File: src/rtl/addsub_pkg.sv
// Shared types and elaboration helpers for the pipelined adder/subtractor.
package addsub_pkg;

  typedef struct packed {
    logic c;
    logic v;
    logic z;
    logic n;
  } addsub_flags_t;

  function automatic int unsigned seg_w(input int unsigned width, input int unsigned stages);
    return width / stages;
  endfunction

  // Legal when the carry chain splits into equal, non-empty segments.
  function automatic bit cfg_ok(input int unsigned width, input int unsigned stages);
    return (stages != 0) && (width >= stages) && ((width % stages) == 0);
  endfunction

endpackage

File: src/rtl/addsub_seg.sv
// Combinational SEG_W-bit ripple-carry segment built from full_adder cells.
module addsub_seg #(
  parameter int unsigned SEG_W = 8
) (
  input  logic [SEG_W-1:0] a_i,
  input  logic [SEG_W-1:0] b_i,
  input  logic             ci_i,
  output logic [SEG_W-1:0] s_o,
  output logic             co_o
);

  // Each bit owns its carry net so the chain is never a self-referencing vector.
  for (genvar i = 0; i < SEG_W; i++) begin : g_bit
    logic ci;
    logic co;

    if (i == 0) begin : g_first
      assign ci = ci_i;
    end else begin : g_chain
      assign ci = g_bit[i-1].co;
    end

    full_adder u_fa (
      .a_i  (a_i[i]),
      .b_i  (b_i[i]),
      .ci_i (ci),
      .s_o  (s_o[i]),
      .co_o (co)
    );
  end

  assign co_o = g_bit[SEG_W-1].co;

endmodule

File: src/rtl/full_adder.sv
// One-bit full adder cell, the building block of every ripple segment.
module full_adder (
  input  logic a_i,
  input  logic b_i,
  input  logic ci_i,
  output logic s_o,
  output logic co_o
);

  logic p;

  assign p    = a_i ^ b_i;
  assign s_o  = p ^ ci_i;
  assign co_o = (a_i & b_i) | (ci_i & p);

endmodule

File: src/rtl/addsub_pipe.sv
// Pipelined adder/subtractor: one ripple segment per register stage, valid/ready
// handshake with per-stage backpressure, flags produced alongside the last segment.
module addsub_pipe
  import addsub_pkg::*;
#(
  parameter int unsigned WIDTH  = 32,
  parameter int unsigned STAGES = 4,
  parameter int unsigned TAG_W  = 4
) (
  input  logic             clk_i,
  input  logic             rst_i,
  input  logic             valid_i,
  output logic             ready_o,
  input  logic [WIDTH-1:0] a_i,
  input  logic [WIDTH-1:0] b_i,
  input  logic             sub_i,
  input  logic [TAG_W-1:0] tag_i,
  output logic             valid_o,
  input  logic             ready_i,
  output logic [WIDTH-1:0] s_o,
  output logic             c_o,
  output logic             v_o,
  output logic             z_o,
  output logic             n_o,
  output logic [TAG_W-1:0] tag_o
);

  localparam int unsigned SEG_W = seg_w(WIDTH, STAGES);
  localparam int unsigned LAST  = STAGES - 1;

  if (!cfg_ok(WIDTH, STAGES)) begin : g_bad_cfg
    $error("addsub_pipe: WIDTH must be a non-zero multiple of STAGES");
  end

  logic [STAGES-1:0] vld_q;
  logic [STAGES-1:0] vld_d;
  logic [STAGES-1:0] adv;
  logic [STAGES-1:0] up_adv;

  logic [WIDTH-1:0]  a_q   [STAGES];
  logic [WIDTH-1:0]  bx_q  [STAGES];
  logic [WIDTH-1:0]  s_q   [STAGES];
  logic              c_q   [STAGES];
  logic [TAG_W-1:0]  tag_q [STAGES];
  addsub_flags_t     flags_q;
  addsub_flags_t     flags_d;

  logic [WIDTH-1:0]  a_in   [STAGES];
  logic [WIDTH-1:0]  bx_in  [STAGES];
  logic [WIDTH-1:0]  s_in   [STAGES];
  logic [WIDTH-1:0]  s_nxt  [STAGES];
  logic              c_in   [STAGES];
  logic [TAG_W-1:0]  tag_in [STAGES];

  logic [STAGES-1:0][SEG_W-1:0] seg_s;
  logic [STAGES-1:0]            seg_co;

  // Advance terms resolve from the output back towards the input, so an empty
  // slot anywhere downstream lets the stages behind it keep moving.
  always_comb begin
    logic go;
    adv       = '0;
    up_adv    = '0;
    vld_d     = vld_q;
    go        = vld_q[LAST] & ready_i;
    adv[LAST] = go;
    for (int k = int'(STAGES) - 2; k >= 0; k--) begin
      go     = vld_q[k] & (~vld_q[k+1] | go);
      adv[k] = go;
    end
    ready_o   = ~vld_q[0] | adv[0];
    up_adv[0] = valid_i & ready_o;
    for (int k = 1; k < int'(STAGES); k++) begin
      up_adv[k] = adv[k-1];
    end
    for (int k = 0; k < int'(STAGES); k++) begin
      if (~vld_q[k] | adv[k]) begin
        vld_d[k] = up_adv[k];
      end
    end
  end

  // Stage 0 conditions the operands; later stages consume the upstream register.
  always_comb begin
    a_in[0]   = a_i;
    bx_in[0]  = sub_i ? ~b_i : b_i;
    s_in[0]   = '0;
    c_in[0]   = sub_i;
    tag_in[0] = tag_i;
    for (int k = 1; k < int'(STAGES); k++) begin
      a_in[k]   = a_q[k-1];
      bx_in[k]  = bx_q[k-1];
      s_in[k]   = s_q[k-1];
      c_in[k]   = c_q[k-1];
      tag_in[k] = tag_q[k-1];
    end
  end

  for (genvar k = 0; k < STAGES; k++) begin : g_seg
    addsub_seg #(
      .SEG_W (SEG_W)
    ) u_seg (
      .a_i  (a_in[k][k*SEG_W +: SEG_W]),
      .b_i  (bx_in[k][k*SEG_W +: SEG_W]),
      .ci_i (c_in[k]),
      .s_o  (seg_s[k]),
      .co_o (seg_co[k])
    );
  end

  always_comb begin
    for (int k = 0; k < int'(STAGES); k++) begin
      s_nxt[k]                    = s_in[k];
      s_nxt[k][k*SEG_W +: SEG_W] = seg_s[k];
    end
    flags_d.c = seg_co[LAST];
    flags_d.z = (s_nxt[LAST] == '0);
    flags_d.n = s_nxt[LAST][WIDTH-1];
    flags_d.v = (a_in[LAST][WIDTH-1] == bx_in[LAST][WIDTH-1]) &
                (s_nxt[LAST][WIDTH-1] != a_in[LAST][WIDTH-1]);
  end

  // Payload only moves when an operation advances in, so a stalled stage holds.
  always_ff @(posedge clk_i) begin
    if (rst_i) begin
      vld_q   <= '0;
      flags_q <= '0;
      for (int k = 0; k < int'(STAGES); k++) begin
        a_q[k]   <= '0;
        bx_q[k]  <= '0;
        s_q[k]   <= '0;
        c_q[k]   <= 1'b0;
        tag_q[k] <= '0;
      end
    end else begin
      vld_q <= vld_d;
      for (int k = 0; k < int'(STAGES); k++) begin
        if (up_adv[k]) begin
          a_q[k]   <= a_in[k];
          bx_q[k]  <= bx_in[k];
          s_q[k]   <= s_nxt[k];
          c_q[k]   <= seg_co[k];
          tag_q[k] <= tag_in[k];
        end
      end
      if (up_adv[LAST]) begin
        flags_q <= flags_d;
      end
    end
  end

  assign valid_o = vld_q[LAST];
  assign s_o     = s_q[LAST];
  assign tag_o   = tag_q[LAST];
  assign c_o     = flags_q.c;
  assign v_o     = flags_q.v;
  assign z_o     = flags_q.z;
  assign n_o     = flags_q.n;

endmodule

File: config.mk
export PLATFORM = asap7
export DESIGN_NAME = addsub_pipe
export DESIGN_NICKNAME = d
export VERILOG_FILES = /design/src/rtl/addsub_pkg.sv /design/src/rtl/addsub_seg.sv /design/src/rtl/full_adder.sv /design/src/rtl/addsub_pipe.sv
export SDC_FILE = /design/constraint.sdc
export NUM_CORES = 1
export LEC_CHECK = 0
export BUFFER_PORTS_ARGS = -buffer_cell BUFx2_ASAP7_75t_R
export CAP_MARGIN = 20
export CORE_ASPECT_RATIO = 1.4
export CORE_MARGIN = 1
export CORE_UTILIZATION = 40
export CORNER = TC
export DETAILED_ROUTE_END_ITERATION = 8
export GPL_ROUTABILITY_DRIVEN = 0
export SYNTH_ARGS = -nofsm -noshare
export SYNTH_HDL_FRONTEND = slang
export SYNTH_SLANG_ARGS = --single-unit
File: constraint.sdc
# times in ps, capacitances in fF
create_clock -name clk_i -period 489 [get_ports clk_i]
set_clock_uncertainty 15 [all_clocks]
set_input_delay 0 -clock clk_i [delete_from_list [all_inputs] [get_ports clk_i]]
set_output_delay 0 -clock clk_i [all_outputs]
set_load 3 [all_outputs]
# After elaboration in Yosys (flattened, before gate mapping)
# Memories as Yosys holds them, arrays and structs flattened.
# Index checks and enable logic that the tools add are counted.
[word_totals]
register_bits = 8
latch_bits = 0
ram_bits = 404
rom_bits = 0
in_bits = 73
output_inout_bits = 42
elab_cells = 246
memories = 5
[classes]
add_sub_neg = 0
mul = 0
div = 0
order_cmp = 0
n_eq_ne = 2
n_shift = 0
mux = 35
bitwise = 195
n_reduce_logical = 1
[mem_list]
columns = ["memory", "words", "word_bits", "rd", "rd_ports_with_merged_regs", "wr", "line", "rtl"]
rows = [
  ["a_q", 4, 32, 3, 0, 4, "addsub_pipe.sv:40", "logic [WIDTH-1:0] a_q [STAGES];"],
  ["bx_q", 4, 32, 3, 0, 4, "addsub_pipe.sv:41", "logic [WIDTH-1:0] bx_q [STAGES];"],
  ["s_q", 4, 32, 4, 0, 4, "addsub_pipe.sv:42", "logic [WIDTH-1:0] s_q [STAGES];"],
  ["tag_q", 4, 4, 4, 0, 4, "addsub_pipe.sv:44", "logic [TAG_W-1:0] tag_q [STAGES];"],
  ["c_q", 4, 1, 3, 0, 4, "addsub_pipe.sv:43", "logic c_q [STAGES];"],
]
[ops]
columns = ["operator", "count"]
rows = [
  ["32-bit 2-to-1 mux", 13],
  ["1-bit bitwise AND", 70],
  ["1-bit XOR", 64],
  ["1-bit OR", 56],
  ["32-bit logical NOT", 1],
  ["32-bit NOT", 1],
  ["1-bit 2-to-1 mux", 18],
  ["4-bit 2-to-1 mux", 4],
  ["1-bit NOT", 4],
  ["1-bit == test", 1],
  ["1-bit inequality test", 1],
]

# Logic depth before layout (Yosys ltp)
# Gate-level depths: netlist of run 1.
[depth]
ltp_word = 20
mapped_depth = 19

# By module
# Synthesis of run 1 repeated with hierarchy kept, for this count alone.
[unflattened]
cells_unflattened = 855
area_unflattened_um2 = 124.047
[by_module_without_submodules]
columns = ["mod", "instances", "cells_per_inst", "area_each_um2", "seq_area_each_um2"]
rows = [
  ["addsub_pipe", 1, 759, 112.849, 59.195],
  ["full_adder", 32, 3, 0.350, 0.000],
]

# Worst setup path before layout of run 1
# No wires, ideal clock.
[synth_timing]
kind = "reg-to-reg"
from = "mem bx_q[2][24], in the netlist bx_q[0][88]"
to = "reg flags_q, in the netlist z_o"
setup_time_ps = 20.5
arrival_ps = 521.4
required_time_ps = 453.5
path_slack_ps = -67.9
path_stages_with_launch = 20
n_path_buf = 0
cell_sequence = "DFFHQNx1 INVx1 FAx1 INVx1 FAx1 INVx1 FAx1 INVx1 FAx1 INVx1 FAx1 INVx1 FAx1 INVx1 FAx1 INVx1 FAx1 AND4x1 AND3x1 AO32x1"
[synth_rtl]
columns = ["element", "line", "rtl"]
rows = [
  ["from (decl)", "addsub_pipe.sv:41", ""],
  ["to (signal assigned)", "addsub_pipe.sv:147", "flags_q <= flags_d;"],
  ["to (decl)", "addsub_pipe.sv:45", "addsub_flags_t flags_q;"],
]

==> flow_summary.yaml, run 1 <==
setup_path:
  timing.critical_path.cells: "INVx2 -> FAx1 -> INVx1 -> FAx1 -> INVx1 -> FAx1 -> INVx1 -> FAx1 -> INVx1 -> FAx1 -> INVx1 -> FAx1 -> INVx1 -> FAx1 -> INVx1 -> FAx1 -> AND4x1 -> AND3x1 -> AO32x1"
  crit_path_end_kind: "register"
  r2r_setup_slack_ps: -36
  crit_top_cell: "FAx1"
  crit_required_ps: 554
  worstSetupPathType: "register to register"
  crit_family: "adder cells"
  crit_buf_inv: 8
  cpPeakStageDelay_ps: 54
  critical_path_arrival_ps: 590
  path_max_fanout: 2
  setup.worst_path.start_class: "register"
  cp_slowest_cell: "DFFHQNx1"
routing:
  dr.pass1.iters: 4
  vias: 8159
  route.antenna.remaining_nets: 0
  wl_per_cell_microns: 1.61
  wl_microns: 2230
  post_drt_via_cell_ratio: 5.87
  first_iter_violations: 240
  drc_errors: 0
floorplanning:
  start_util_pct: 40.9
  io_pins: 115
  row_count: 75
  die_w_microns: 16.7
  core_area_sq_um: 296
  die_y_microns: 22.6
  die_area_sq_um: 378
timing:
  period_minus_slack_ps: 525
  rsz0062_at_grt: "yes"
  max_slew_margin_pct: 30.1
  hold_violations: 0
  finalCritPeriodShare_pct: 107
  drv_slew: 0
  worst_pin_slew_ps: 224
  postLayoutSetupSlackWorst_ps: -36.1
  setup-tns-final_ps: -48.9
  setup_violations: 3
  fmaxAchievable_mhz: 1900
global_route:
  grt_overflow: 0
  grt_pass1_wl_microns: 3550
  grt.total_usage_pct: 6.93
  grt_max_degree: 84
  grt_pass1_vias: 7554
logic_synthesis:
  ys.flop_type: "DFFHQNx1"
  synth_seq_cells: 203
  yosys.area.top_type: "DFFHQNx1"
  synth_top_area_share_pct: 48.8
  syn_area_per_cell_sq_um: 0.148
  seq_area_frac_synth_pct: 48.8
  postSynth.asyncResetShare_pct: 0
  synthCells: 817
  synth_area_sq_um: 121
  yosysWarnings: 1
  ys_top_cells_by_area: "DFFHQNx1, OAI22x1, OA211x2"
  synth_fp_nets: 921
  synth.distinct_cells: 30
pwr:
  p_total_mw: 1.09
  p_per_area_mw_per_mm2: 6880
  power.leakage_nw: 134
  ir_worst_vdd_uv: 2430
finish:
  multi_input_area_sq_um: 49.9
  nFillCells: 1514
  nNetsFinal: 1328
  seq_area_sq_um: 59.2
  area_growth_syn_to_layout_pct: 30.7
  diodes: 0
  post_route_cells_drive_above_1_share_pct: 50.8
clock_network:
  clock_latency_ps: 94
  numCtsBuffers: 22
  cts_tree: "done"
  htree_levels: 1
  cts_sinks: 203
  clk_root_buffer_cell: "BUFx4"
  path_clk_slew_ps: 16
  clock_path_buffers: 3
job:
  drv_cap: 0
placement:
  io_buffer_count: 114
  hpwl_microns: 1460
  pre_cts_slack_ps: -40.8
outcome:
  status: "complete, but fails checks"
  violations: "negative setup slack"
min_path:
  hp-class: "input pin to register"
[flip-flops by register name (all words and copies together) (netlist names)]
name and flops:
a_q 48, v_o 1, c_q 3, z_o 1, n_o 1, c_o 1
tag_q 16, bx_q 48, vld_q 4, s_q 80
[layer usage]
metal  share of wire, %  track usage [%]  wire length (microns)
M7                    0                0                      0
M6                    0                0                      0
M5                  2.6             1.92                     59
M4                  6.2             1.99                    138
M3                   47             13.3                   1050
M2                   44             16.8                    988
[cells by family (layout without fill, tap and decap cells)]
logic type	Yosys count	in the layout	synth area share (%)
compound gates	245	245	24.7
xor+xnor	32	32	4.23
fa+ha+maj	31	31	5.22
buf+inv	213	636	10.0
flops	203	203	48.8
simple gates	93	93	6.98
[through the flow]
stage	std cells	cell area, sq um	hold slack (ps)	util, %
6_report	1390	158	5.92	53.5
5_1_grt	1390	158	-0.191	53.5
4_1_cts	1298	152	-49.7	51.2
3_5_place_dp	1037	130	18.1	43.9
3_3_place_gp	1037	130	18.0	43.9
2_1_floorplan	817	121	-9.87	-
[power breakdown]
| part | internal, mW | switching, mW |
|---|---|---|
| Sequential | 0.523 | 0.0193 |
| Combinational | 0.103 | 0.0780 |
| Clock | 0.202 | 0.165 |
[synthesized netlist by cell type (6+ instances only)]
cell type and instances:
XOR2x2 13, BUFx2 38, AOI21x1 25, OAI22x1 87, XNOR2x2 19, BUFx3 14
DFFHQNx1 203, FAx1 31, AND4x1 6, NAND2x1 68, OA21x2 37, AO21x1 23
OA211x2 67, INVx1 154
[worst register-to-register path: cells and delay by family (launching register included)]
| kind | cells | stage delay [ps] |
|---|---|---|
| compound gates | 1 | 24 |
| simple gates | 2 | 61 |
| fa+ha+maj | 8 | 219 |
| flops | 1 | 54 |
| buf+inv | 8 | 140 |
[final cells by class]
cell class,count,share of cell area (%)
well taps,150,2.76
repair buffers,442,20.6
inverters,154,4.33
multi-input cells,401,31.5
clock buffers,40,3.46
flip-flops and latches,203,37.4
[what timing repair did]
action | CTS | global route
setup buffers | 2 | 3
hold buffers | 220 | 90
endpoints found under the setup margin | 3 | 6
gates resized for setup | 0 | 5
pin swaps | 2 | 14
endpoints found under the hold margin | 75 | 41
[worst paths after layout]
kind               start     endpoint  depth (start not counted)
max           a_q[0][88]          z_o                         19
min              b_i[14]  bx_q[0][14]                          7
max reg2reg   a_q[0][88]          z_o                         19
min reg2reg  bx_q[0][17]  bx_q[0][49]                          1
[cells in the final DEF, fill, tap and decap left out]
| cell | instances |
|---|---|
| BUFx2 | 435 |
| BUFx10 | 2 |
| OR5x1 | 1 |
| AND3x1 | 2 |
| XOR2x2 | 13 |
| NAND2x2 | 1 |
| DFFHQNx1 | 203 |
| OR2x2 | 2 |
| INVx1 | 146 |
| BUFx3 | 15 |
| BUFx4 | 3 |
| NAND2x1 | 68 |
| XNOR2x2 | 19 |
| OR4x1 | 1 |
| OAI22x1 | 87 |
| BUFx4f | 4 |
| AND2x2 | 1 |
| FAx1 | 31 |
| NOR3x1 | 1 |
| AO32x1 | 1 |
| OAI21x1 | 1 |
| AO21x1 | 23 |
| INVx2 | 8 |
| OA21x2 | 37 |
| OR3x1 | 4 |
| BUFx8 | 20 |
| AND4x1 | 6 |
| AO22x1 | 4 |
| BUFx6f | 3 |
| AOI21x1 | 25 |
| OA211x2 | 67 |
| AND5x1 | 2 |
| NOR2x1 | 4 |
Note: power is estimated with default switching activity, not from simulation.
==> run 2, diff against run 1 <==
--- a/config.mk
+++ b/config.mk
@@ -5,6 +5,7 @@
 export SDC_FILE = /design/constraint.sdc
 export NUM_CORES = 1
 export LEC_CHECK = 0
+export ABC_AREA = 1
 export BUFFER_PORTS_ARGS = -buffer_cell BUFx2_ASAP7_75t_R
 export CAP_MARGIN = 20
 export CORE_ASPECT_RATIO = 1.4
@@ -13,6 +14,7 @@
 export CORNER = TC
 export DETAILED_ROUTE_END_ITERATION = 8
 export GPL_ROUTABILITY_DRIVEN = 0
+export RECOVER_POWER = 100
 export SYNTH_ARGS = -nofsm -noshare
 export SYNTH_HDL_FRONTEND = slang
 export SYNTH_SLANG_ARGS = --single-unit
==> run 2 against run 1 <==
- sequential power is 3% lower
- critical endpoint is now a_q[0][21]
- flip-flop and latch count stayed put
- via count increased by 4.3%
- largest power group unchanged
- worst setup slack improved by 7.5 ps
- first-iteration DRC count fell by 13%
- largest cell class is now multi-input gates
- clock power fell by 8.2%
- routed wire length up 6.2%
- synthesized cell count rose by 17%
- critical path depth fell by 7
- the flow finishes with violations (max-slew violations, negative setup slack)
==> flow_summary.yaml, run 2 <==
outcome:
  status: "complete, but fails checks"
  violations: "max-slew violations, negative setup slack"
logic_synthesis:
  seq_area_frac_synth_pct: 42.2
  syn_area_per_cell_sq_um: 0.147
  synth_top_area_share_pct: 42.2
  synthCells: 952
  synth_area_sq_um: 140
  synth_fp_nets: 1056
  synth_common_cells: "INVx1, DFFHQNx1, NAND3x1"
  yosys.area.top_type: "DFFHQNx1"
  ys.flop_type: "DFFHQNx1"
  yosysMostFrequentCell: "INVx1"
  ys_top_cells_by_area: "DFFHQNx1, NAND3x1, INVx1"
  synth_seq_cells: 203
  postSynth.asyncResetShare_pct: 0
  synth.distinct_cells: 28
  yosysWarnings: 1
timing:
  whs_ps: 0.338
  setup_violations: 17
  drv_slew: 105
  finalCritPeriodShare_pct: 106
  rsz0062_at_grt: "yes"
  worst_pin_slew_ps: 375
  period_minus_slack_ps: 518
  hold_violations: 0
  max_slew_margin_pct: -17.3
  fmaxAchievable_mhz: 1930
  postLayoutSetupSlackWorst_ps: -28.6
routing:
  first_iter_violations: 210
  post_drt_via_cell_ratio: 5.85
  wl_microns: 2370
  wl_per_cell_microns: 1.63
  drc_errors: 0
  route.antenna.remaining_nets: 0
  dr.pass1.iters: 6
  vias: 8509
global_route:
  m4_usage_pct: 1.22
  grt.busiest_layer: "M2"
  grt_pass1_vias: 8092
  grt_overflow: 0
  grt_pass1_wl_microns: 3910
  m2_usage_pct: 17.4
  grt.total_usage_pct: 6.73
  m3_usage_pct: 12.7
  grt_max_degree: 122
placement:
  io_buffer_count: 114
  placed_area_sq_um: 148
  hpwl_microns: 1600
  dp.cells: 1180
pwr:
  ir_worst_vdd_uv: 3300
  power.leakage_nw: 144
  p_per_area_mw_per_mm2: 6020
finish:
  post_route_cells_drive_above_1_share_pct: 37.0
  nNetsFinal: 1393
  largest_reg_flops: 80
  final_area_sq_um: 171
  finalNonFillerCells: 1455
  fin_util_pct: 49.5
  regMostFlops: "s_q"
  mostFrequentLayoutCell: "BUFx2"
  diodes: 0
  top_regs: "s_q: 80 flops, a_q: 48 flops, bx_q: 48 flops"
  area_growth_syn_to_layout_pct: 21.8
  nFillCells: 1727
  final_cell_mix: "BUFx2, DFFHQNx1, INVx1"
floorplanning:
  io_pins: 115
  die_y_microns: 24.1
  core_area_sq_um: 345
  row_count: 81
  die_area_sq_um: 430
  start_util_pct: 40.6
  die_w_microns: 17.8
setup_path:
  cpPeakStageDelay_ps: 151
  cp_slowest_cell: "BUFx2"
  critical_path_arrival_ps: 568
  r2r.worst_path.cells: 20
  timing.critical_path.cells: "BUFx2 -> BUFx2 -> BUFx2 -> BUFx2 -> BUFx2 -> INVx4 -> BUFx2 -> BUFx4f -> NAND3x1 -> BUFx2 -> NAND2x2 -> BUFx2"
  crit_top_cell: "BUFx2"
  r2r-end: "z_o"
  r2r_setup_slack_ps: -27
  path_max_fanout: 66
  worstSetupPathType: "input pin to register"
  setup.worst_path.start_class: "input pin"
  crit_required_ps: 539
  r2r-start: "bx_q[0][88]"
  crit_path_end_kind: "register"
clock_network:
  cts_tree: "done"
  numCtsBuffers: 12
  clock_latency_ps: 80
  htree_levels: 1
  clock_path_buffers: 3
  path_clk_slew_ps: 16
  clk_root_buffer_cell: "BUFx8"
  cts_sinks: 203
min_path:
  worstHoldPathCells: 7
  hold-path-endpoint: "a_q[0][10]"
  hp-class: "input pin to register"
  min_from: "a_i[10]"
job:
  drv_cap: 0
-- run 2: cell count changes after synthesis, sizes merged, moves of 8 or more --
cell,before,now
AOI21,25,2
NAND3,0,124
XNOR2,19,2
OA211,67,0
OAI22,87,53
NAND2,69,119
NOR2,4,12
OA21,37,3
XOR2,13,30
AO22,4,39
INV,154,212
AO21,23,4
OAI21,1,47
-- run 2: routing by layer --
layer	part of all wire, %	wire length, microns
M4	4.3	103
M2	47	1110
M7	0	0
M3	46	1090
M6	0	0
M5	2.9	69
-- run 2: area by class of cell --
class	count	area [sq um]	share of cell area, %
clock inverters	2	0.423	0.248
multi-input cells	477	64.6	37.8
inverters	212	9.45	5.54
well taps	162	4.72	2.77
flip-flops and latches	203	59.2	34.7
clock buffers	16	3.99	2.34
repair buffers	383	28.3	16.6
-- run 2: what timing repair did --
action	4_1_cts	5_1_grt
setup endpoints to repair	3	5
gates resized for setup	1	5
hold buffers	241	11
setup buffers	1	3
endpoints found under the hold margin	77	11
pin swaps	0	15
-- run 2: power breakdown --
group | switching, mW | leakage (nW) | internal, mW | total [mW]
clock | 0.165 | 6.38 | 0.172 | 0.337
sequential | 0.0126 | 44.9 | 0.515 | 0.528
combinational | 0.0851 | 92.4 | 0.0768 | 0.162
total | 0.263 | 144 | 0.764 | 1.03
-- run 2: cell families (layout without fill, tap and decap cells) --
| logic type | count (synthesis) | after routing | share of synthesized area, % |
|---|---|---|---|
| AND/OR/NAND/NOR | 266 | 266 | 24.3 |
| adder cells (fa/ha/maj) | 31 | 31 | 4.52 |
| XOR/XNOR | 32 | 32 | 3.66 |
| buffers and inverters | 272 | 613 | 11.6 |
| AO/OA/AOI/OAI | 148 | 148 | 13.7 |
| flip-flops | 203 | 203 | 42.2 |
-- run 2: worst max-delay path: cells and delay by family --
family        cells  cell delay, ps
buf+inv          10             452
simple gates      2              29
-- run 2: worst max-delay path by stage --
stage	end	startpoint	slack (ps)
3_3_place_gp	z_o	bx_q[0][88]	-28
6_report	a_q[0][21]	rst_i	-29
5_1_grt	z_o	bx_q[0][88]	-56
4_1_cts	z_o	bx_q[0][88]	-30
3_5_place_dp	z_o	bx_q[0][88]	-31
2_1_floorplan	z_o	bx_q[0][88]	-11
-- run 2: through the flow --
step	worst slack [ps]	power, mW	TNS, ps
final	-28.6	1.03	-276
after global routing	-56.2	1.05	-422
after CTS	-29.9	1.03	-56.8
after detailed placement	-30.6	0.666	-62.9
after global placement	-27.5	0.665	-53.0
after floorplan	-10.7	0.653	-10.7
